==> config.mk <==
export PLATFORM = asap7
export DESIGN_NAME = threshold_calc
export DESIGN_NICKNAME = d
export VERILOG_FILES = /design/src/rtl/threshold_calc.sv
export SDC_FILE = /design/constraint.sdc
export NUM_CORES = 1
export LEC_CHECK = 0
export BUFFER_PORTS_ARGS = -buffer_cell BUFx4_ASAP7_75t_R
export CAP_MARGIN = 10
export CORE_MARGIN = 0.5
export CORE_UTILIZATION = 35
export CORNER = BC
export CTS_CLUSTER_SIZE = 10
export DETAILED_ROUTE_END_ITERATION = 12
export SLEW_MARGIN = 20
export SYNTH_ARGS = -nofsm -noshare
export SYNTH_HDL_FRONTEND = slang
export SYNTH_SLANG_ARGS = --single-unit
export TNS_END_PERCENT = 10
==> constraint.sdc <==
# times in ps, capacitances in fF
create_clock -name clock -period 275 [get_ports clock]
set_input_delay 41.25 -clock clock [delete_from_list [all_inputs] [get_ports clock]]
set_output_delay 41.25 -clock clock [all_outputs]
set_load 5 [all_outputs]
==> src/rtl/threshold_calc.sv <==
// Tiled local-mean threshold generator: streams each TxT image tile in, then writes its mean to every pixel of that tile.
// Optional build macro THRESHOLD_ROUND_EN selects round-half-up for the mean instead of truncation.
module threshold_calc #(
    parameter int WIDTH_BITS  = 7,
    parameter int HEIGHT_BITS = 7,
    parameter int TILE_BITS   = 3
) (
    input  logic                   clock,
    input  logic                   reset,
    output logic [WIDTH_BITS-1:0]  oImageCol,
    output logic [HEIGHT_BITS-1:0] oImageRow,
    input  logic [7:0]             iImageData,
    output logic [WIDTH_BITS-1:0]  oThresholdCol,
    output logic [HEIGHT_BITS-1:0] oThresholdRow,
    output logic [7:0]             oThresholdData,
    output logic                   oThresholdWren,
    output logic                   finished
);

    localparam int PIX_BITS = 2 * TILE_BITS;
    localparam int SUM_BITS = 8 + PIX_BITS;

    localparam logic [WIDTH_BITS-1:0]  COL_STEP   = WIDTH_BITS'(1) << TILE_BITS;
    localparam logic [HEIGHT_BITS-1:0] ROW_STEP   = HEIGHT_BITS'(1) << TILE_BITS;
    localparam logic [WIDTH_BITS-1:0]  COL_LAST   = {WIDTH_BITS{1'b1}} << TILE_BITS;
    localparam logic [HEIGHT_BITS-1:0] ROW_LAST   = {HEIGHT_BITS{1'b1}} << TILE_BITS;
    localparam logic [SUM_BITS-1:0]    ROUND_HALF = SUM_BITS'(1) << (PIX_BITS - 1);

    typedef enum logic [1:0] {
        ACCUM,
        LAST,
        FILL,
        DONE
    } state_t;

    state_t                 r_state;
    logic [PIX_BITS-1:0]    r_pix;
    logic [WIDTH_BITS-1:0]  r_col_base;
    logic [HEIGHT_BITS-1:0] r_row_base;
    logic [SUM_BITS-1:0]    r_sum;
    logic [7:0]             r_mean;
    logic                   r_wren;
    logic                   r_finished;

    logic [TILE_BITS-1:0]   w_pix_col;
    logic [TILE_BITS-1:0]   w_pix_row;
    logic [WIDTH_BITS-1:0]  w_col;
    logic [HEIGHT_BITS-1:0] w_row;
    logic [SUM_BITS-1:0]    w_sum_next;
    logic [7:0]             w_mean_next;
    logic                   w_last_pix;
    logic                   w_last_tile;

    // Tile bases keep their low TILE_BITS at zero, so OR-ing the in-tile offset forms the address.
    assign w_pix_col   = r_pix[TILE_BITS-1:0];
    assign w_pix_row   = r_pix[PIX_BITS-1:TILE_BITS];
    assign w_col       = r_col_base | WIDTH_BITS'(w_pix_col);
    assign w_row       = r_row_base | HEIGHT_BITS'(w_pix_row);
    assign w_sum_next  = r_sum + SUM_BITS'(iImageData);
    assign w_last_pix  = (r_pix == '1);
    assign w_last_tile = (r_col_base == COL_LAST) && (r_row_base == ROW_LAST);

`ifdef THRESHOLD_ROUND_EN
    assign w_mean_next = 8'((w_sum_next + ROUND_HALF) >> PIX_BITS);
`else
    assign w_mean_next = 8'(w_sum_next >> PIX_BITS);
`endif

    always_ff @(posedge clock) begin
        if (reset) begin
            r_state    <= ACCUM;
            r_pix      <= '0;
            r_col_base <= '0;
            r_row_base <= '0;
            r_sum      <= '0;
            r_mean     <= '0;
            r_wren     <= 1'b0;
            r_finished <= 1'b0;
        end else begin
            case (r_state)
                ACCUM: begin
                    // Data returned this cycle belongs to the previous address; pixel 0 restarts the sum.
                    if (r_pix == PIX_BITS'(1)) begin
                        r_sum <= SUM_BITS'(iImageData);
                    end else if (r_pix != '0) begin
                        r_sum <= w_sum_next;
                    end
                    if (w_last_pix) begin
                        r_pix   <= '0;
                        r_state <= LAST;
                    end else begin
                        r_pix <= r_pix + PIX_BITS'(1);
                    end
                end
                LAST: begin
                    r_sum   <= w_sum_next;
                    r_mean  <= w_mean_next;
                    r_wren  <= 1'b1;
                    r_state <= FILL;
                end
                FILL: begin
                    if (w_last_pix) begin
                        r_pix  <= '0;
                        r_wren <= 1'b0;
                        if (w_last_tile) begin
                            r_finished <= 1'b1;
                            r_state    <= DONE;
                        end else begin
                            r_state    <= ACCUM;
                            r_col_base <= r_col_base + COL_STEP;
                            if (r_col_base == COL_LAST) begin
                                r_row_base <= r_row_base + ROW_STEP;
                            end
                        end
                    end else begin
                        r_pix <= r_pix + PIX_BITS'(1);
                    end
                end
                DONE: begin
                    r_wren     <= 1'b0;
                    r_finished <= 1'b1;
                end
                default: begin
                    r_state <= ACCUM;
                end
            endcase
        end
    end

    assign oImageCol      = w_col;
    assign oImageRow      = w_row;
    assign oThresholdCol  = w_col;
    assign oThresholdRow  = w_row;
    assign oThresholdData = r_mean;
    assign oThresholdWren = r_wren;
    assign finished       = r_finished;

endmodule

==> results of run 1 <==
-- state kept, by name (all words and copies together), names as in the netlist --
register,flops
r_row_base,4
r_col_base,4
r_pix,6
oThresholdData,8
finished,1
r_state,2
oThresholdWren,1
r_sum,14
-- final cells by class --
| cell class | count | area (µm²) |
|---|---|---|
| timing repair buffer | 49 | 4.97 |
| tap | 72 | 2.10 |
| fill | 497 | 55.2 |
| sequential | 40 | 11.7 |
| clock buffer | 8 | 0.627 |
| multi-input combinational | 168 | 19.1 |
| inverter | 44 | 1.94 |
-- placed cells by master, fill, tap and decap left out --
cell type	n
OR5x1	1
OR3x2	1
AND4x1	2
AO33x2	1
BUFx4	47
XNOR2x2	17
AND2x4	2
XNOR2x1	4
OR2x2	12
AND5x1	2
AO32x1	4
AOI21x1	2
OA21x2	14
AOI22x1	5
OR4x1	7
MAJx2	1
OA211x2	5
XOR2x2	4
OA22x2	1
NOR2x1	10
INVx2	1
AND3x1	11
NAND2x1	4
AND2x2	11
OAI21x1	10
INVx1	43
AO22x1	13
AO221x1	2
BUFx3	2
BUFx4f	1
AO21x1	14
OR4x2	1
DFFHQNx1	40
AO211x2	1
BUFx2	7
OR3x1	6
-- worst min-delay path by stage --
stage	end	cells past startpoint	slack, ps
3_5_place_dp	finished	1	37
3_3_place_gp	finished	1	36
6_report	finished	2	22
2_1_floorplan	finished	1	35
4_1_cts	finished	2	23
5_1_grt	finished	2	22
-- power by group through the flow --
stage / clock network (µW) / registers (µW) / logic, µW
6_report: 114 / 236 / 137
3_3_place_gp: 0 / 245 / 137
2_1_floorplan: 0 / 244 / 118
4_1_cts: 116 / 236 / 138
5_1_grt: 124 / 237 / 143
3_5_place_dp: 0 / 245 / 137
-- kinds of logic after synthesis --
family / share of synthesized area [%]
adder cells (fa/ha/maj): 0.385
buffers and inverters: 9.96
AND/OR/NAND/NOR: 19.1
XOR/XNOR: 11.9
flip-flops: 34.2
AO/OA/AOI/OAI: 24.5
-- routing by layer --
layer | vias up | wire [µm]
M6 | 0 | 0
M3 | 85 | 273
M2 | 1260 | 259
M5 | 0 | 13
M7 | - | 0
M4 | 26 | 32
M1 | 977 | -
-- through the flow --
stage | setup slack (ps) | hold WS, ps | power (µW) | std cells | cell area, µm²
CTS | 41.0 | 22.7 | 490 | 381 | 40.4
floorplan | 48.2 | 35.3 | 362 | 272 | 34.1
global route | 34.8 | 21.6 | 504 | 381 | 40.4
global placement | 44.6 | 36.4 | 382 | 373 | 39.7
detailed placement | 43.1 | 36.9 | 382 | 373 | 39.7
finish | 40.2 | 21.8 | 486 | 381 | 40.4
-- cell usage after synthesis (5+ instances only) --
master	number	area, µm²
DFFHQNx1	40	11.7
OAI21x1	10	1.17
OR2x2	12	1.05
OA211x2	5	0.583
OR3x1	6	0.525
AND3x1	11	0.962
AOI22x1	5	0.729
NOR2x1	10	0.875
XNOR2x2	17	2.73
INVx1	43	1.88
OA21x2	14	1.43
AND2x2	11	0.962
OR4x1	7	0.714
AO21x1	14	1.22
BUFx2	20	1.46
AO22x1	13	1.71
-- worst register-to-register path: cells and delay by family, from the launching register on --
family	cells	stage delay, ps
simple gates	5	163
flops	1	45
compound gates	1	6
buf+inv	1	11
==> results.yml, run 1 <==
route:
  ant_nets: 0
  vias: 2348
  first_pass_iters: 4
  via_per_inst: 6.16
  finalWirelength_um: 578
  drt_iter0_drc: 64
  drcViolationCount: 0
  wire_per_inst_um: 1.52
clocking:
  hold_buffers: 0
  cts-buffers-inserted: 5
  cts_max_path_buffers: 2
  cts_tree: "done"
  clk_latency_ps: 39
  cts_sinks: 40
  cts_setup_buffers: 0
  cts_root_buf: "BUFx2"
  htreeDepth: 2
  cts_resized: 0
  cts.reportedPaths.clkPinSlew_ps: 27
setup_path:
  worstSetupEndpointType: "flop"
  r2r_start: "r_state[0]"
  cpMostUsedCell: "OR4x1"
  cp_top_family: "simple AND/OR/NAND/NOR gates"
  worstPathMaxFanout: 7
  required_ps: 304
  cp_slowest_cell: "DFFHQNx1"
  worstPathArrival_ps: 264
  crit_end: "r_row_base[6]"
  reg2reg_depth: 7
  path_buf_inv: 1
  critical_path_class: "reg2reg"
  path_cells: "INVx2 > OR4x1 > OR3x2 > OR4x2 > OR4x1 > OR3x1 > OAI21x1"
  max_stage_delay_ps: 45
  cp-start-kind: "flop"
  reg2reg_slack_ps: 40
  crit_start: "r_state[0]"
  r2r-end: "r_row_base[6]"
  cp.depth: 7
power_and_ir_drop:
  peakVddDrop_v: 0.00350
  p_comb_share_pct: 28.1
  power.switching_uw: 140
  powerDensity_nw_per_um2: 12100
  p_leak_uw: 0.0269
  p_clk_share_pct: 23.4
  p_seq_share_pct: 48.5
  p_int_uw: 346
  sw_frac_of_total_pct: 28.8
hold_path:
  hp-start: "reset"
  holdCritPathClass: "in2reg"
die:
  placementRows: 36
  die_area_um2: 118
  start_util_pct: 35.7
  pin_count: 48
  chipWidth_um: 10.9
  coreArea_um2: 95.5
  die_h_um: 10.9
outcome:
  status: "complete, no violations"
timing:
  hold_viol: 0
  finalSetupViolCount: 0
  grt_setup_unrepaired: "no"
  worst_pin_slew_ps: 58.6
  fin_skew_ps: 3.87
  finalCritPeriodShare_pct: 85.4
  fin_setup_tns_ps: 0
  slew_headroom_pct: 81.7
  drv_slew: 0
  fmax_mhz: 4260
  finalCriticalPeriod_ps: 235
global_routing:
  use_m3_pct: 11.8
  grt_overflow: 0
  grt_util_m4_pct: 2.14
  busiest_layer: "M2"
  grt.total_usage_pct: 6.22
  grt_pass1_wl_um: 982
  grt_max_degree: 16
  grt_pass1_vias: 2273
  grtUsagem2_pct: 14.8
synthesis:
  synth_seq_cells: 40
  syn_area_um2: 34.1
  avgSynthCellArea_um2: 0.125
  synth.distinct_cells: 33
  yosysSeqAreaShare_pct: 34.2
  ys.warnings.count: 1
  synth_ff_type: "DFFHQNx1"
  ys_async_sr_fraction_pct: 0
  synthesis.nets: 282
  syn_inst: 272
layout:
  drive_gt1_share_pct: 41.7
  synthToLayoutAreaGrowth_pct: 18.3
  antenna_cells: 0
  fin_util_pct: 42.2
  nNetsFinal: 318
placed_design:
  gp_congestion: 0.537
  dp_hpwl_um: 439
  io_buffers: 47
run:
  max_cap_viol_count: 0
(Power assumes the default switching activity.)
==> run 2, diff against run 1 <==
--- a/config.mk
+++ b/config.mk
@@ -6,12 +6,13 @@
 export NUM_CORES = 1
 export LEC_CHECK = 0
 export BUFFER_PORTS_ARGS = -buffer_cell BUFx4_ASAP7_75t_R
-export CAP_MARGIN = 10
+export CAP_MARGIN = 5
 export CORE_MARGIN = 0.5
-export CORE_UTILIZATION = 35
+export CORE_UTILIZATION = 56
 export CORNER = BC
 export CTS_CLUSTER_SIZE = 10
 export DETAILED_ROUTE_END_ITERATION = 12
+export PLACE_DENSITY = 0.81
 export SLEW_MARGIN = 20
 export SYNTH_ARGS = -nofsm -noshare
 export SYNTH_HDL_FRONTEND = slang
==> run 2 against run 1 <==
Hold slack improved by 2.3 ps. Count of clock-buffer cells in the layout fell by 1. Sequential power hardly changed. Die area shrank 34%. Global-route usage is 2.9 points higher. Flip-flop and latch count unchanged. Fmax down 0.24%. Register-to-register slack about the same. Clock skew decreased by 0.70 ps. Critical path type unchanged.
==> results.yml, run 2 (synthesis results as in run 1) <==
outcome:
  status: "complete, no violations"
route:
  drt_iter0_drc: 22
  first_pass_iters: 3
  via_per_inst: 6.53
  vias: 2383
  wire_per_inst_um: 1.51
  drcViolationCount: 0
  ant_nets: 0
  finalWirelength_um: 552
clocking:
  clk_latency_ps: 39
  cts_resized: 0
  htreeDepth: 2
  cts_max_path_buffers: 2
  cts_root_buf: "BUFx2"
  cts_sinks: 40
  cts.reportedPaths.clkPinSlew_ps: 27
  hold_buffers: 0
  cts-buffers-inserted: 5
  cts_tree: "done"
  cts_setup_buffers: 0
power_and_ir_drop:
  power.switching_uw: 143
  sw_frac_of_total_pct: 29.1
  p_seq_share_pct: 48.1
  powerDensity_nw_per_um2: 12300
  p_leak_uw: 0.0270
  p_int_uw: 348
  peakVddDrop_v: 0.00308
  p_comb_share_pct: 27.9
  p_clk_share_pct: 24.1
timing:
  slew_headroom_pct: 82.2
  fin_skew_ps: 3.17
  finalSetupViolCount: 0
  fin_setup_tns_ps: 0
  grt_setup_unrepaired: "no"
  fmax_mhz: 4250
  finalCritPeriodShare_pct: 85.6
  finalCriticalPeriod_ps: 235
  hold_viol: 0
  fin_ws_ps: 39.7
  worst_pin_slew_ps: 56.8
  drv_slew: 0
global_routing:
  grt_max_degree: 16
  grt_pass1_wl_um: 934
  grt_overflow: 0
  grt.total_usage_pct: 9.17
  grt_pass1_vias: 2319
setup_path:
  critical_path_class: "reg2reg"
  path_cells: "OR4x1 > OR3x2 > OR4x2 > OR4x1 > OR3x1 > OAI21x1"
  worstPathMaxFanout: 7
  worstPathArrival_ps: 264
  cpMostUsedCell: "OR4x1"
  worstSetupEndpointType: "flop"
  reg2reg_slack_ps: 40
  max_stage_delay_ps: 51
  cp_slowest_cell: "DFFHQNx1"
  cp-start-kind: "flop"
  required_ps: 304
die:
  chipWidth_um: 8.81
  coreArea_um2: 58.4
  die_h_um: 8.81
  pin_count: 48
  placementRows: 28
  start_util_pct: 58.4
  die_area_um2: 77.5
layout:
  synthToLayoutAreaGrowth_pct: 17.1
  layout.cells.non_filler: 365
  top_register: "r_sum"
  stdcell_area_um2: 39.9
  antenna_cells: 0
  drive_gt1_share_pct: 41.7
  most-common-layout-cells: "BUFx4 (47), INVx1 (43), DFFHQNx1 (40)"
  n_fill_cell: 304
  largest_reg_flops: 14
  final_common_cell: "BUFx4"
  nNetsFinal: 318
hold_path:
  holdCritPathClass: "in2reg"
placed_design:
  dp_hpwl_um: 426
  placed_cell_area_um2: 39.3
  dp_slack_ps: 42.3
  io_buffers: 47
  gp_congestion: 0.551
  dp.cells: 357
run:
  max_cap_viol_count: 0
## run 2: cell types whose count changed in the layout (fill, tap and decap cells not counted)
cell and delta:
BUFx4f +1, BUFx2 -2, INVx3 +1
## run 2: final timing paths
kind | from | endpoint | depth (start not counted)
max reg2reg | r_pix[2] | r_row_base[6] | 6
min reg2reg | r_row_base[6] | r_row_base[6] | 1
max | r_pix[2] | r_row_base[6] | 6
min | reset | finished | 2
## run 2: through the flow
step	power, µW	utilization (%)	hold slack, ps
4_1_cts	493	68.4	22.6
3_5_place_dp	381	67.3	37.6
5_1_grt	504	68.4	22.7
6_report	491	68.4	24.1
3_3_place_gp	381	67.3	36.1
2_1_floorplan	362	-	35.3
## run 2: metal layers
metal / global-route usage [%] / vias to the layer above / routed length, µm
M1: - / 975 / -
M2: 19.7 / 1277 / 211
M3: 19.6 / 102 / 288
M4: 2.10 / 29 / 36
M5: 2.92 / 0 / 16
M6: 0 / 0 / 0
M7: 0 / - / 0
## run 2: layout make-up
| cell class | count | area (µm²) | share of cell area, % |
|---|---|---|---|
| multi-input cells | 168 | 19.1 | 47.7 |
| inverters | 44 | 1.94 | 4.86 |
| clock buffers | 7 | 0.598 | 1.50 |
| clock inverters | 1 | 0.0729 | 0.183 |
| flip-flops and latches | 40 | 11.7 | 29.2 |
| well taps | 56 | 1.63 | 4.09 |
| repair buffers | 49 | 4.97 | 12.4 |
## run 2: power by group through the flow
stage / Clock [µW] / Combinational, µW / Sequential, µW
3_3_place_gp: 0 / 136 / 245
2_1_floorplan: 0 / 118 / 244
3_5_place_dp: 0 / 136 / 245
6_report: 118 / 137 / 236
4_1_cts: 120 / 137 / 236
5_1_grt: 125 / 142 / 237
## run 2: critical path, delay by kind of cell (launching register included)
kind	cells	cell delay [ps]
simple gates	5	167
compound gates	1	6
flops	1	51
